===== config.mk =====
export PLATFORM = ihp-sg13g2
export DESIGN_NAME = alu_decode_stage
export DESIGN_NICKNAME = d
export VERILOG_FILES = /design/src/rtl/common.sv /design/src/rtl/alu_op_decoder.sv /design/src/rtl/alu_decode_stage.sv
export SDC_FILE = /design/constraint.sdc
export NUM_CORES = 1
export LEC_CHECK = 0
export ABC_AREA = 1
export BUFFER_PORTS_ARGS = -buffer_cell sg13g2_buf_1
export CORE_MARGIN = 20
export CORE_UTILIZATION = 40
export DETAILED_ROUTE_END_ITERATION = 10
export PLACE_DENSITY = 0.7
export SYNTH_ARGS = -nofsm -noshare
export SYNTH_HDL_FRONTEND = slang
export SYNTH_SLANG_ARGS = --single-unit
export TNS_END_PERCENT = 5

===== constraint.sdc =====
create_clock -name clk -period 1.1 [get_ports clk]
set_clock_uncertainty 0.1 [all_clocks]
set_input_delay 0.22 -clock clk [delete_from_list [all_inputs] [get_ports clk]]
set_output_delay 0.22 -clock clk [all_outputs]
set_load 0.05 [all_outputs]

===== src/rtl/common.sv =====
// ============================================================================
//  Module      : common
//  Description : Shared ALU operation encoding and RV32I field constants.
//  Revision    : 1.0 - initial release
// ============================================================================
`default_nettype none

package common;

    // Encoding order is fixed: the ALU decodes these exact values.
    typedef enum logic [4:0] {
        SLL, SLLI, SRL, SRLI, ADD, ADDI, SUB, LUI,
        XOR, XORI, OR, ORI, AND, ANDI, SLT, SLTU, SRA
    } alu_op_t;

    localparam logic [6:0] OP_REG  = 7'b0110011;
    localparam logic [6:0] OP_IMM  = 7'b0010011;
    localparam logic [6:0] OP_LUI  = 7'b0110111;

    localparam logic [6:0] F7_BASE = 7'b0000000;
    localparam logic [6:0] F7_ALT  = 7'b0100000;

endpackage

`default_nettype wire


===== src/rtl/alu_op_decoder.sv =====
// ============================================================================
//  Module      : alu_op_decoder
//  Description : Combinational RV32I instruction to ALU command mapping.
//  Revision    : 1.0 - initial release
// ============================================================================
`default_nettype none

module alu_op_decoder
    import common::*;
#(
    parameter int DATA_WIDTH = 32
) (
    input  logic [31:0]           instr,
    output alu_op_t               operation,
    output logic [4:0]            rs1,
    output logic [4:0]            rs2,
    output logic [4:0]            rd,
    output logic [DATA_WIDTH-1:0] imm,
    output logic                  use_imm,
    output logic                  rd_we,
    output logic                  illegal
);

    logic [6:0]            w_opcode;
    logic [2:0]            w_funct3;
    logic [6:0]            w_funct7;
    logic [DATA_WIDTH-1:0] w_imm_i;
    logic [DATA_WIDTH-1:0] w_imm_sh;
    logic [DATA_WIDTH-1:0] w_imm_u;

    assign w_opcode = instr[6:0];
    assign w_funct3 = instr[14:12];
    assign w_funct7 = instr[31:25];

    // LUI immediate stays unshifted; the ALU applies the 12-bit shift.
    assign w_imm_i  = {{(DATA_WIDTH-12){instr[31]}}, instr[31:20]};
    assign w_imm_sh = {{(DATA_WIDTH-5){1'b0}}, instr[24:20]};
    assign w_imm_u  = {{(DATA_WIDTH-20){1'b0}}, instr[31:12]};

    assign rs2   = instr[24:20];
    assign rd    = instr[11:7];
    assign rd_we = !illegal && (rd != 5'd0);

    always_comb begin
        operation = ADD;
        imm       = '0;
        use_imm   = 1'b0;
        illegal   = 1'b0;
        rs1       = instr[19:15];
        case (w_opcode)
            OP_REG: begin
                case (w_funct3)
                    3'b000: begin
                        if (w_funct7 == F7_BASE)     operation = ADD;
                        else if (w_funct7 == F7_ALT) operation = SUB;
                        else                         illegal   = 1'b1;
                    end
                    3'b101: begin
                        if (w_funct7 == F7_BASE)     operation = SRL;
                        else if (w_funct7 == F7_ALT) operation = SRA;
                        else                         illegal   = 1'b1;
                    end
                    default: begin
                        if (w_funct7 != F7_BASE) illegal = 1'b1;
                        case (w_funct3)
                            3'b001:  operation = SLL;
                            3'b010:  operation = SLT;
                            3'b011:  operation = SLTU;
                            3'b100:  operation = XOR;
                            3'b110:  operation = OR;
                            default: operation = AND;
                        endcase
                    end
                endcase
            end
            OP_IMM: begin
                use_imm = 1'b1;
                imm     = w_imm_i;
                case (w_funct3)
                    3'b000: operation = ADDI;
                    3'b001: begin
                        imm = w_imm_sh;
                        if (w_funct7 == F7_BASE) operation = SLLI;
                        else                     illegal   = 1'b1;
                    end
                    3'b010: operation = SLT;
                    3'b011: operation = SLTU;
                    3'b100: operation = XORI;
                    3'b101: begin
                        imm = w_imm_sh;
                        if (w_funct7 == F7_BASE)     operation = SRLI;
                        else if (w_funct7 == F7_ALT) operation = SRA;
                        else                         illegal   = 1'b1;
                    end
                    3'b110:  operation = ORI;
                    default: operation = ANDI;
                endcase
            end
            OP_LUI: begin
                operation = LUI;
                use_imm   = 1'b1;
                imm       = w_imm_u;
                rs1       = 5'd0;
            end
            default: illegal = 1'b1;
        endcase
        if (illegal) operation = ADD;
    end

endmodule

`default_nettype wire


===== src/rtl/alu_decode_stage.sv =====
// ============================================================================
//  Module      : alu_decode_stage
//  Description : One-register decode stage with valid/ready on both sides.
//  Revision    : 1.0 - initial release
// ============================================================================
`default_nettype none

module alu_decode_stage
    import common::*;
#(
    parameter int DATA_WIDTH = 32
) (
    input  logic                  clk,
    input  logic                  rst_n,
    input  logic                  flush,
    input  logic                  in_valid,
    output logic                  in_ready,
    input  logic [31:0]           in_instr,
    input  logic [DATA_WIDTH-1:0] in_pc,
    output logic                  out_valid,
    input  logic                  out_ready,
    output logic [4:0]            out_operation,
    output logic [4:0]            out_rs1,
    output logic [4:0]            out_rs2,
    output logic [4:0]            out_rd,
    output logic [DATA_WIDTH-1:0] out_imm,
    output logic                  out_use_imm,
    output logic                  out_rd_we,
    output logic                  out_illegal,
    output logic [DATA_WIDTH-1:0] out_pc
);

    alu_op_t               w_operation;
    logic [4:0]            w_rs1;
    logic [4:0]            w_rs2;
    logic [4:0]            w_rd;
    logic [DATA_WIDTH-1:0] w_imm;
    logic                  w_use_imm;
    logic                  w_rd_we;
    logic                  w_illegal;
    logic                  w_accept;

    logic                  r_valid;
    logic [4:0]            r_operation;
    logic [4:0]            r_rs1;
    logic [4:0]            r_rs2;
    logic [4:0]            r_rd;
    logic [DATA_WIDTH-1:0] r_imm;
    logic                  r_use_imm;
    logic                  r_rd_we;
    logic                  r_illegal;
    logic [DATA_WIDTH-1:0] r_pc;

    alu_op_decoder #(
        .DATA_WIDTH (DATA_WIDTH)
    ) u_decoder (
        .instr     (in_instr),
        .operation (w_operation),
        .rs1       (w_rs1),
        .rs2       (w_rs2),
        .rd        (w_rd),
        .imm       (w_imm),
        .use_imm   (w_use_imm),
        .rd_we     (w_rd_we),
        .illegal   (w_illegal)
    );

    assign in_ready = !r_valid || out_ready;
    assign w_accept = in_valid && in_ready;

    // Priority: reset, then flush, then load, then drain.
    always_ff @(posedge clk) begin
        if (!rst_n) begin
            r_valid     <= 1'b0;
            r_operation <= 5'd0;
            r_rs1       <= 5'd0;
            r_rs2       <= 5'd0;
            r_rd        <= 5'd0;
            r_imm       <= '0;
            r_use_imm   <= 1'b0;
            r_rd_we     <= 1'b0;
            r_illegal   <= 1'b0;
            r_pc        <= '0;
        end else if (flush) begin
            r_valid <= 1'b0;
        end else if (w_accept) begin
            r_valid     <= 1'b1;
            r_operation <= w_operation;
            r_rs1       <= w_rs1;
            r_rs2       <= w_rs2;
            r_rd        <= w_rd;
            r_imm       <= w_imm;
            r_use_imm   <= w_use_imm;
            r_rd_we     <= w_rd_we;
            r_illegal   <= w_illegal;
            r_pc        <= in_pc;
        end else if (out_ready) begin
            r_valid <= 1'b0;
        end
    end

    assign out_valid     = r_valid;
    assign out_operation = r_operation;
    assign out_rs1       = r_rs1;
    assign out_rs2       = r_rs2;
    assign out_rd        = r_rd;
    assign out_imm       = r_imm;
    assign out_use_imm   = r_use_imm;
    assign out_rd_we     = r_rd_we;
    assign out_illegal   = r_illegal;
    assign out_pc        = r_pc;

endmodule

`default_nettype wire


===== ihp-sg13g2_excerpts/config.mk =====
# Some lines of ihp-sg13g2/config.mk
# A value set with ?= is a default, which the design's own settings replace.
export DONT_USE_CELLS += \
sg13g2_lgcp_1 \
sg13g2_sighold \
sg13g2_slgcp_1 \
sg13g2_dfrbp_2
export CORE_MARGIN ?= 17.5
export PLACE_DENSITY ?= 0.65
export MIN_ROUTING_LAYER    ?= Metal2
export MAX_ROUTING_LAYER    ?= Metal5

===== ihp-sg13g2_excerpts/tech.lef =====
# Some lines of ihp-sg13g2/lef/sg13g2_tech.lef
LAYER Metal2
  TYPE ROUTING ;
  DIRECTION VERTICAL ;
  PITCH 0.48 ;
  WIDTH 0.20 ;
END Metal2
LAYER Metal3
  TYPE ROUTING ;
  DIRECTION HORIZONTAL ;
  PITCH 0.42 ;
  WIDTH 0.20 ;
END Metal3
LAYER Metal4
  TYPE ROUTING ;
  DIRECTION VERTICAL ;
  PITCH 0.48 ;
  WIDTH 0.20 ;
END Metal4
LAYER Metal5
  TYPE ROUTING ;
  DIRECTION HORIZONTAL ;
  PITCH 0.42 ;
  WIDTH 0.20 ;
END Metal5
# Some lines of ihp-sg13g2/lef/sg13g2_stdcell.lef
SITE CoreSite
  CLASS CORE ;
  SIZE 0.48 BY 3.78 ;
END CoreSite

===== ihp-sg13g2_excerpts/setRC.tcl =====
# Some lines of ihp-sg13g2/setRC.tcl
# kohm/um and pF/um, for estimates until the routed wires are extracted.
set_layer_rc -layer Metal2 -resistance 2.53519E-03 -capacitance 1.69121E-04
set_layer_rc -layer Metal3 -resistance 1.54329E-03 -capacitance 1.82832E-04
set_layer_rc -layer Metal4 -resistance 6.31424E-04 -capacitance 1.66454E-04
set_layer_rc -layer Metal5 -resistance 6.84051E-04 -capacitance 8.57431E-05
set_wire_rc -signal -resistance 2.07259E-03 -capacitance 1.73072E-04
set_wire_rc -clock -resistance 2.48603E-03 -capacitance 1.44812E-04

===== ihp-sg13g2_excerpts/cells.lib =====
/* An excerpt, not the whole library; the values are those that the flow read. It holds, for a
   selection of cell families, the type with the most instances after synthesis. It also covers part
   of the worst setup path after layout. Delay tables are given for some arcs of that path, cut to
   the rows and columns near its slews and loads. Other cells, attributes and tables are omitted. */
/* ihp-sg13g2/lib/sg13g2_stdcell_typ_1p20V_25C.lib */
library (sg13g2_stdcell_typ_1p20V_25C) {
  delay_model : table_lookup;
  capacitive_load_unit (1,pf);
  leakage_power_unit : "1pW";
  time_unit : "1ns";
  voltage_unit : "1V";
  nom_temperature : 25;
  nom_voltage : 1.2;
  operating_conditions (sg13g2_stdcell_typ_1p20V_25C) {
    process : 1;
    temperature : 25;
    voltage : 1.2;
  }
  lu_table_template (TIMING_DELAY_7x7ds1) {
    variable_1 : input_net_transition;
    variable_2 : total_output_net_capacitance;
  }
  cell (sg13g2_a21oi_1) {
    area : 9.072;
    cell_leakage_power : 114.477;
    pin (Y) {
      direction : "output";
      function : "!((A1*A2)+B1)";
    }
    pin (A1) {
      direction : "input";
      capacitance : 0.00301392;
      rise_capacitance : 0.00298592;
      fall_capacitance : 0.00304192;
    }
    pin (A2) {
      direction : "input";
      capacitance : 0.00304949;
      rise_capacitance : 0.00309582;
      fall_capacitance : 0.00300316;
    }
    pin (B1) {
      direction : "input";
      capacitance : 0.00287829;
      rise_capacitance : 0.0029488;
      fall_capacitance : 0.00280779;
    }
  }
  cell (sg13g2_buf_1) {
    area : 7.2576;
    pin (X) {
      direction : "output";
      function : "A";
      timing () {
        related_pin : "A";
        timing_sense : positive_unate;
        timing_type : combinational;
        cell_rise (TIMING_DELAY_7x7ds1) {
          index_1 ("0.0186, 0.0966, 0.174");
          index_2 ("0.0234, 0.039, 0.0648, 0.108");
          values ( \
            "0.115315, 0.158891, 0.230819, 0.350969", \
            "0.149228, 0.192875, 0.26469, 0.385024", \
            "0.170779, 0.214343, 0.286279, 0.406452" \
          );
        }
      }
    }
    pin (A) {
      direction : "input";
      capacitance : 0.00226339;
      rise_capacitance : 0.00229273;
      fall_capacitance : 0.00223405;
    }
  }
  cell (sg13g2_dfrbpq_1) {
    area : 48.9888;
    cell_leakage_power : 510.516;
    pin (Q) {
      direction : "output";
      function : "IQ";
    }
    pin (CLK) {
      direction : "input";
      capacitance : 0.00276968;
      rise_capacitance : 0.00296935;
      fall_capacitance : 0.00253673;
    }
    pin (D) {
      direction : "input";
      capacitance : 0.00141962;
      rise_capacitance : 0.00140953;
      fall_capacitance : 0.00142972;
    }
    pin (RESET_B) {
      direction : "input";
      capacitance : 0.00508666;
      rise_capacitance : 0.00509659;
      fall_capacitance : 0.00507838;
    }
    ff (IQ,IQN) {
      clear : "RESET_B'";
      clocked_on : "CLK";
      next_state : "D";
    }
  }
  cell (sg13g2_dfrbpq_2) {
    area : 50.8032;
    pin (Q) {
      direction : "output";
      function : "IQ";
      timing () {
        related_pin : "CLK";
        timing_sense : non_unate;
        timing_type : rising_edge;
        cell_rise (TIMING_DELAY_7x7ds1) {
          index_1 ("0.0186, 0.0966");
          index_2 ("0.001, 0.0468");
          values ( \
            "0.167479, 0.239245", \
            "0.205028, 0.276785" \
          );
        }
      }
    }
    pin (CLK) {
      direction : "input";
      capacitance : 0.00277906;
      rise_capacitance : 0.00297907;
      fall_capacitance : 0.00254571;
    }
    pin (D) {
      direction : "input";
      capacitance : 0.00142328;
      rise_capacitance : 0.00141333;
      fall_capacitance : 0.00143324;
    }
    pin (RESET_B) {
      direction : "input";
      capacitance : 0.00513072;
      rise_capacitance : 0.00514108;
      fall_capacitance : 0.00512209;
    }
    ff (IQ,IQN) {
      clear : "RESET_B'";
      clocked_on : "CLK";
      next_state : "D";
    }
  }
  cell (sg13g2_inv_1) {
    area : 5.4432;
    cell_leakage_power : 63.0032;
    pin (Y) {
      direction : "output";
      function : "!(A)";
    }
    pin (A) {
      direction : "input";
      capacitance : 0.00286745;
      rise_capacitance : 0.0029192;
      fall_capacitance : 0.00281571;
    }
  }
  cell (sg13g2_nand2_1) {
    area : 7.2576;
    cell_leakage_power : 81.2456;
    pin (Y) {
      direction : "output";
      function : "!(A*B)";
    }
    pin (A) {
      direction : "input";
      capacitance : 0.00288593;
      rise_capacitance : 0.00292764;
      fall_capacitance : 0.00284422;
    }
    pin (B) {
      direction : "input";
      capacitance : 0.00297812;
      rise_capacitance : 0.00309603;
      fall_capacitance : 0.0028602;
    }
  }
  cell (sg13g2_o21ai_1) {
    area : 9.072;
    cell_leakage_power : 126.64;
    pin (Y) {
      direction : "output";
      function : "!((A1+A2)*B1)";
    }
    pin (A1) {
      direction : "input";
      capacitance : 0.00337155;
      rise_capacitance : 0.00346418;
      fall_capacitance : 0.00327892;
    }
    pin (A2) {
      direction : "input";
      capacitance : 0.0033406;
      rise_capacitance : 0.00352754;
      fall_capacitance : 0.00315366;
    }
    pin (B1) {
      direction : "input";
      capacitance : 0.00320963;
      rise_capacitance : 0.00329962;
      fall_capacitance : 0.00311964;
    }
  }
}

Word level (Yosys, flattened, before mapping)

Index checks and enable logic that the tools add are counted.

Register bits: 88
Output and inout bits: 89
Bits of input ports: 69
Logic and storage cells: 61

Bitwise operators: 2
Multiplexer cells: 24
Eq/ne operators: 10
Reductions and logical operators: 15

Operator list:

| kind                                                | number |
|---|---|
| one-hot mux 32 bit (2 select lines)                 | 1 |
| one-hot mux 5 bit (7 select lines)                  | 1 |
| two-way mux 32 bit                                  | 1 |
| two-way mux 5 bit                                   | 6 |
| equality test 7 x 6 -> 1 bit, second input constant | 3 |
| one-hot mux 4 bit (5 select lines)                  | 1 |
| one-hot mux 5 bit (3 select lines)                  | 1 |
| one-hot mux 5 bit (2 select lines)                  | 1 |
| equality test 3 bit, second input constant          | 3 |
| two-way mux 1 bit                                   | 8 |
| OR reduction 2 bit                                  | 4 |
| equality test 7 x 5 -> 1 bit, second input constant | 1 |
| zero test 7 bit                                     | 1 |
| nonzero test 7 bit                                  | 1 |
| equality test 3 x 2 -> 1 bit, second input constant | 2 |
| nonzero test 5 bit                                  | 1 |
| equality test 3 x 1 -> 1 bit, second input constant | 1 |
| zero test 3 bit                                     | 1 |
| two-way mux 3 bit                                   | 1 |
| one-hot mux 1 bit (3 select lines)                  | 1 |
| logical AND 1 bit                                   | 2 |
| zero test 1 bit                                     | 2 |
| two-way mux 2 bit                                   | 1 |
| inverter 1 bit                                      | 2 |
| other kinds (4)                                     | 4 |

Depth between registers and ports, before layout

Depth after elaboration: 7
Mapped depth: 10
Mapped depth without buffers: 10

Modules after synthesis

Synthesis repeated with hierarchy kept, for this count alone.

Cells, all modules: 721
Area total of the unflattened synthesis: 9,854.0 sq um

By module, submodules not included:

| module           | sequential area each (sq um) | instances | area an instance (sq um) | cells an instance |
|---|---|---|---|---|
| alu_decode_stage | 4,311.0                      | 1         | 8,616.6                  | 571 |
| alu_op_decoder   | 0.0                          | 1         | 1,237.4                  | 150 |

Least setup slack after synthesis

No wires, ideal clock.

Path kind: register to register
From: register r_valid, in the netlist out_valid
To: register r_imm[13], in the netlist out_imm[13]
Data arrival time: 1.282 ns
Required time: 0.873 ns
Cell stages (with the launch flop): 7
Library setup time: 0.127 ns
Path slack: -0.409 ns
Cells stage by stage: dfrbpq_1 > nand2_1 > nand2_1 > buf_2 > buf_1 > a22oi_1 > a21oi_1

Word-level cells in the longest chain between the ends: 4

Ends and longest elaborated chain:

| item                                 | RTL line               | RTL |
|---|---|---|
| start, declared                      | alu_decode_stage.sv:43 | `logic r_valid;` |
| start signal, assigned               | alu_decode_stage.sv:74 | `r_valid <= 1'b0;` |
| start signal, assigned               | alu_decode_stage.sv:85 | `r_valid <= 1'b0;` |
| start signal, assigned               | alu_decode_stage.sv:87 | `r_valid <= 1'b1;` |
| zero test 1 bit                      | alu_decode_stage.sv:68 | `assign in_ready = !r_valid \|\| out_ready;` |
| logical OR 1 bit                     | alu_decode_stage.sv:68 |  |
| net in_ready                         | alu_decode_stage.sv:17 | `output logic in_ready,` |
| logical AND 1 bit                    | alu_decode_stage.sv:69 | `assign w_accept = in_valid && in_ready;` |
| AND reduction 2 bit (no source line) | n/a                    |  |
| end signal, assigned                 | alu_decode_stage.sv:92 | `r_imm <= w_imm;` |
| end, declared                        | alu_decode_stage.sv:48 | `logic [DATA_WIDTH-1:0] r_imm;` |

The timed path passes the listed nets, and every way through them passes these cells.
A chain may end at the register's enable or synchronous reset.

Use of the excerpt's cells after synthesis

Instances and area:

| library cell                  | number | area of all instances (sq um) |
|---|---|---|
| a21oi_1                       | 83     | 753.0 |
| dfrbpq_1                      | 77     | 3,772.1 |
| o21ai_1                       | 54     | 489.9 |
| inv_1                         | 51     | 277.6 |
| nand2_1                       | 45     | 326.6 |
| buf_1                         | 29     | 210.5 |
| types not in the excerpt (20) | 91     | 863.3 |
| all cells                     | 430    | 6,693.0 |

Slew, load and delay along the final worst setup path

Loads are pin plus wire capacitance. Wire resistance can move a delay away from a plain table lookup.

Path kind: register to output
Clock arrival at the launching flip-flop: 0.3341 ns

Arcs:

| library cell | timing arc | transitions  | input wire delay (ns) | slew at the input (ns) | fanout | load (pF) | cell delay (ns) |
|---|---|---|---|---|---|---|---|
| dfrbpq_2     | CLK -> Q   | rise -> rise | 0.0000                | 0.0345                 | 6      | 0.0279    | 0.2171 |
| buf_1        | A -> X     | rise -> rise | 0.0003                | 0.0678                 | 1      | 0.0542    | 0.2219 |

Data arrival time: 0.7744 ns
Required time: 0.7800 ns
Path slack: 0.0056 ns

==> results.yml <==
die:
  die_w_um: 169
  num_rows: 33
  die-area_mm2: 0.0287
  taps: 0
  core_area_mm2: 0.0161
  start_util_pct: 41.6
  die_height_um: 169
  pin_count: 158
detailed_routing:
  detail-route-antenna-nets: 0
  topRoutingLayerUsed: "Metal4"
  routed-wl-metal3_mm: 7.85
  wl_metal4_um: 462
  viasPerCell: 5.01
  wl_metal2_mm: 10.1
  drt-wirelength-per-cell_um: 23.2
  drc: 0
  finalWirelength_mm: 18.5
  dr_total_vias: 3975
  dr.pass1.iters: 4
  drtIter0Drc: 144
synth:
  synth_cell_types: 26
  ys.flop_type: "dfrbpq_1"
  synth_comb_area_leader: "compound AO/OA/AOI/OAI gates"
  yosysWarnings: 1
  synthMuxAreaShare_pct: 0
  synth_area_leaders: "dfrbpq_1 56%, a21oi_1 11%, o21ai_1 7.3%"
  syn_area_mm2: 0.00669
  synth_common_cells: "83 x a21oi_1, 77 x dfrbpq_1, 54 x o21ai_1"
  synth_top_area_share_pct: 56.4
  synth.most_common_cell: "a21oi_1"
  synth-xor-area-share_pct: 0
  yosysTopAreaCell: "dfrbpq_1"
  yosysSeqAreaShare_pct: 56.4
  synth-seq-cells: 77
  synth_cells: 430
  synth_area_per_cell_um2: 15.6
  synth_compound_area_share_pct: 20.7
  yosys.area_share.simple_pct: 13.8
critical_path:
  cp.depth: 1
  end_kind: "output port"
  cp_max_fo: 6
  crit_chain: "buf_1"
  slowest_stage: "dfrbpq_2"
  ff2ff_path_depth: 7
  cp.arrival_ps: 770
  critPathMaxStageDelay_ps: 220
  crit_buf_inv: 1
  cp_top_family: "flip-flops"
  worst-endpoint-required_ps: 780
  crit_type: "reg2out"
  start_kind: "register"
global_routing:
  grt_pass1_vias: 4145
  overflow: 0
  antenna_found_initial: 0
  grt_max_degree: 17
  grtUsageTotal_pct: 8.56
  grt_pass1_wl_mm: 27.5
layout:
  instances_no_fill: 794
  layout-drive-gt1-share_pct: 18.9
  final_core_util_pct: 64.3
  nets: 850
  area_delta_synth_final_pct: 54.8
  n_antenna_cell: 0
clock_tree:
  numCtsBuffers: 17
  htreeDepth: 4
  cts_buffer_depth: 2
  cts_tree: "done"
  cts_sinks: 77
  cts_root_buf: "buf_4"
  clock_latency_ps: 330
  clk_pin_slew_worst_paths_ps: 30
power:
  p_per_area_mw_per_mm2: 671
  vdd.ir_drop.worst_v: 0.0260
  p_total_uw: 6960
  leakage_uw: 0.427
timing:
  final.setup.tns_ps: 0
  period_needed_ps: 1090
  setup_viol: 0
  rsz0062_at_grt: "true"
  max_slew_margin_pct: 90.4
  finalCritPeriodShare_pct: 99.5
  final.setup.worst_slack_ps: 5.61
  tightest_slew_ps: 240
  finalHoldViolCount: 0
  max_freq_ghz: 0.914
  slew_viol_final: 0
  drv_fanout: 1
run_status:
  violations: "fanout limit"
  outcome: "finished with violations"
place:
  place_inst: 719
  io_buffers: 157
  dp_hpwl_mm: 14.2
  pre_cts_slack_ps: -289
  gp_congestion: 0.574
worst_hold_path:
  holdCritPathClass: "in2reg"
  min_path_cells: 3
run:
  cap_violations: 0
what timing repair did:
item / CTS / global route
endpoints found under the hold margin: 37 / 1
pin swaps: 0 / 1
setup buffers: 0 / 4
setup endpoints to repair: 26 / 98
resized for setup: 30 / 74
hold buffers: 38 / 1
layer usage:
layer | track usage (%) | vias up
Metal5 | 0 | -
Metal4 | 0.112 | 0
Metal3 | 13.0 | 72
Metal2 | 22.3 | 1800
Metal1 | - | 2103
where the power goes:
part           internal [uW]  switching, uW
Sequential              3950           46.3
Clock                   1230            811
Combinational            347            578
layout make-up:
class	count	area [um2]
clock inverters	3	16.3
multi-input cells	262	2340
tie cells	77	559
flip-flops and latches	77	3780
fillers	855	5740
repair buffers	292	2890
clock buffers	29	479
inverters	54	303
flip-flops by register name (all words and copies together) (netlist names):
register / flops
out_pc: 32
out_imm: 21
out_operation: 5
out_rd: 5
out_rs1: 5
out_rs2: 5
out_illegal: 1
out_rd_we: 1
out_use_imm: 1
out_valid: 1
cell families (layout without fill, tap and decap cells):
kind of cell           after synthesis  after routing
other                                1             77
and+or+nand+nor                    113            113
DFF                                 77             77
buffers and inverters               90            378
AOI/OAI and AO/OA                  149            149
worst paths after layout:
path	start	slack, ps	to
max	out_imm[30]$_SDFFE_PN0P_	6	out_imm[28]
min	in_instr[9]	20	out_rd[2]$_SDFFE_PN0P_
max reg2reg	out_valid$_SDFFE_PP0P_	70	out_pc[18]$_SDFFE_PN0P_
min reg2reg	out_pc[11]$_SDFFE_PN0P_	190	out_pc[11]$_SDFFE_PN0P_
metrics by stage:
| step | cell area [um2] | hold WS (ps) |
|---|---|---|
| after global routing | 10400 | 0.579 |
| after floorplan | 7310 | 179 |
| after detailed placement | 8920 | 178 |
| after global placement | 8910 | 172 |
| after CTS | 10100 | 0.720 |
| final | 10400 | 19.9 |
cell usage in the layout, fill, tap and decap left out, types with 7 or more instances in the layout:
master         synthesis  final
nand2_1               45     42
tiehi                  1     77
nor2_1                23     21
buf_8                  2     24
a22oi_1                9      9
buf_4                  0     19
dfrbpq_1              77     75
inv_1                 51     54
nor2b_1               17     16
buf_1                 29    153
nand3_1               10     10
dlygate4sd3_1          0     39
buf_2                  5     86
nand2_2                4      7
o21ai_1               54     54
a21oi_1               83     81
No activity file was read; power rests on OpenSTA's default activity.
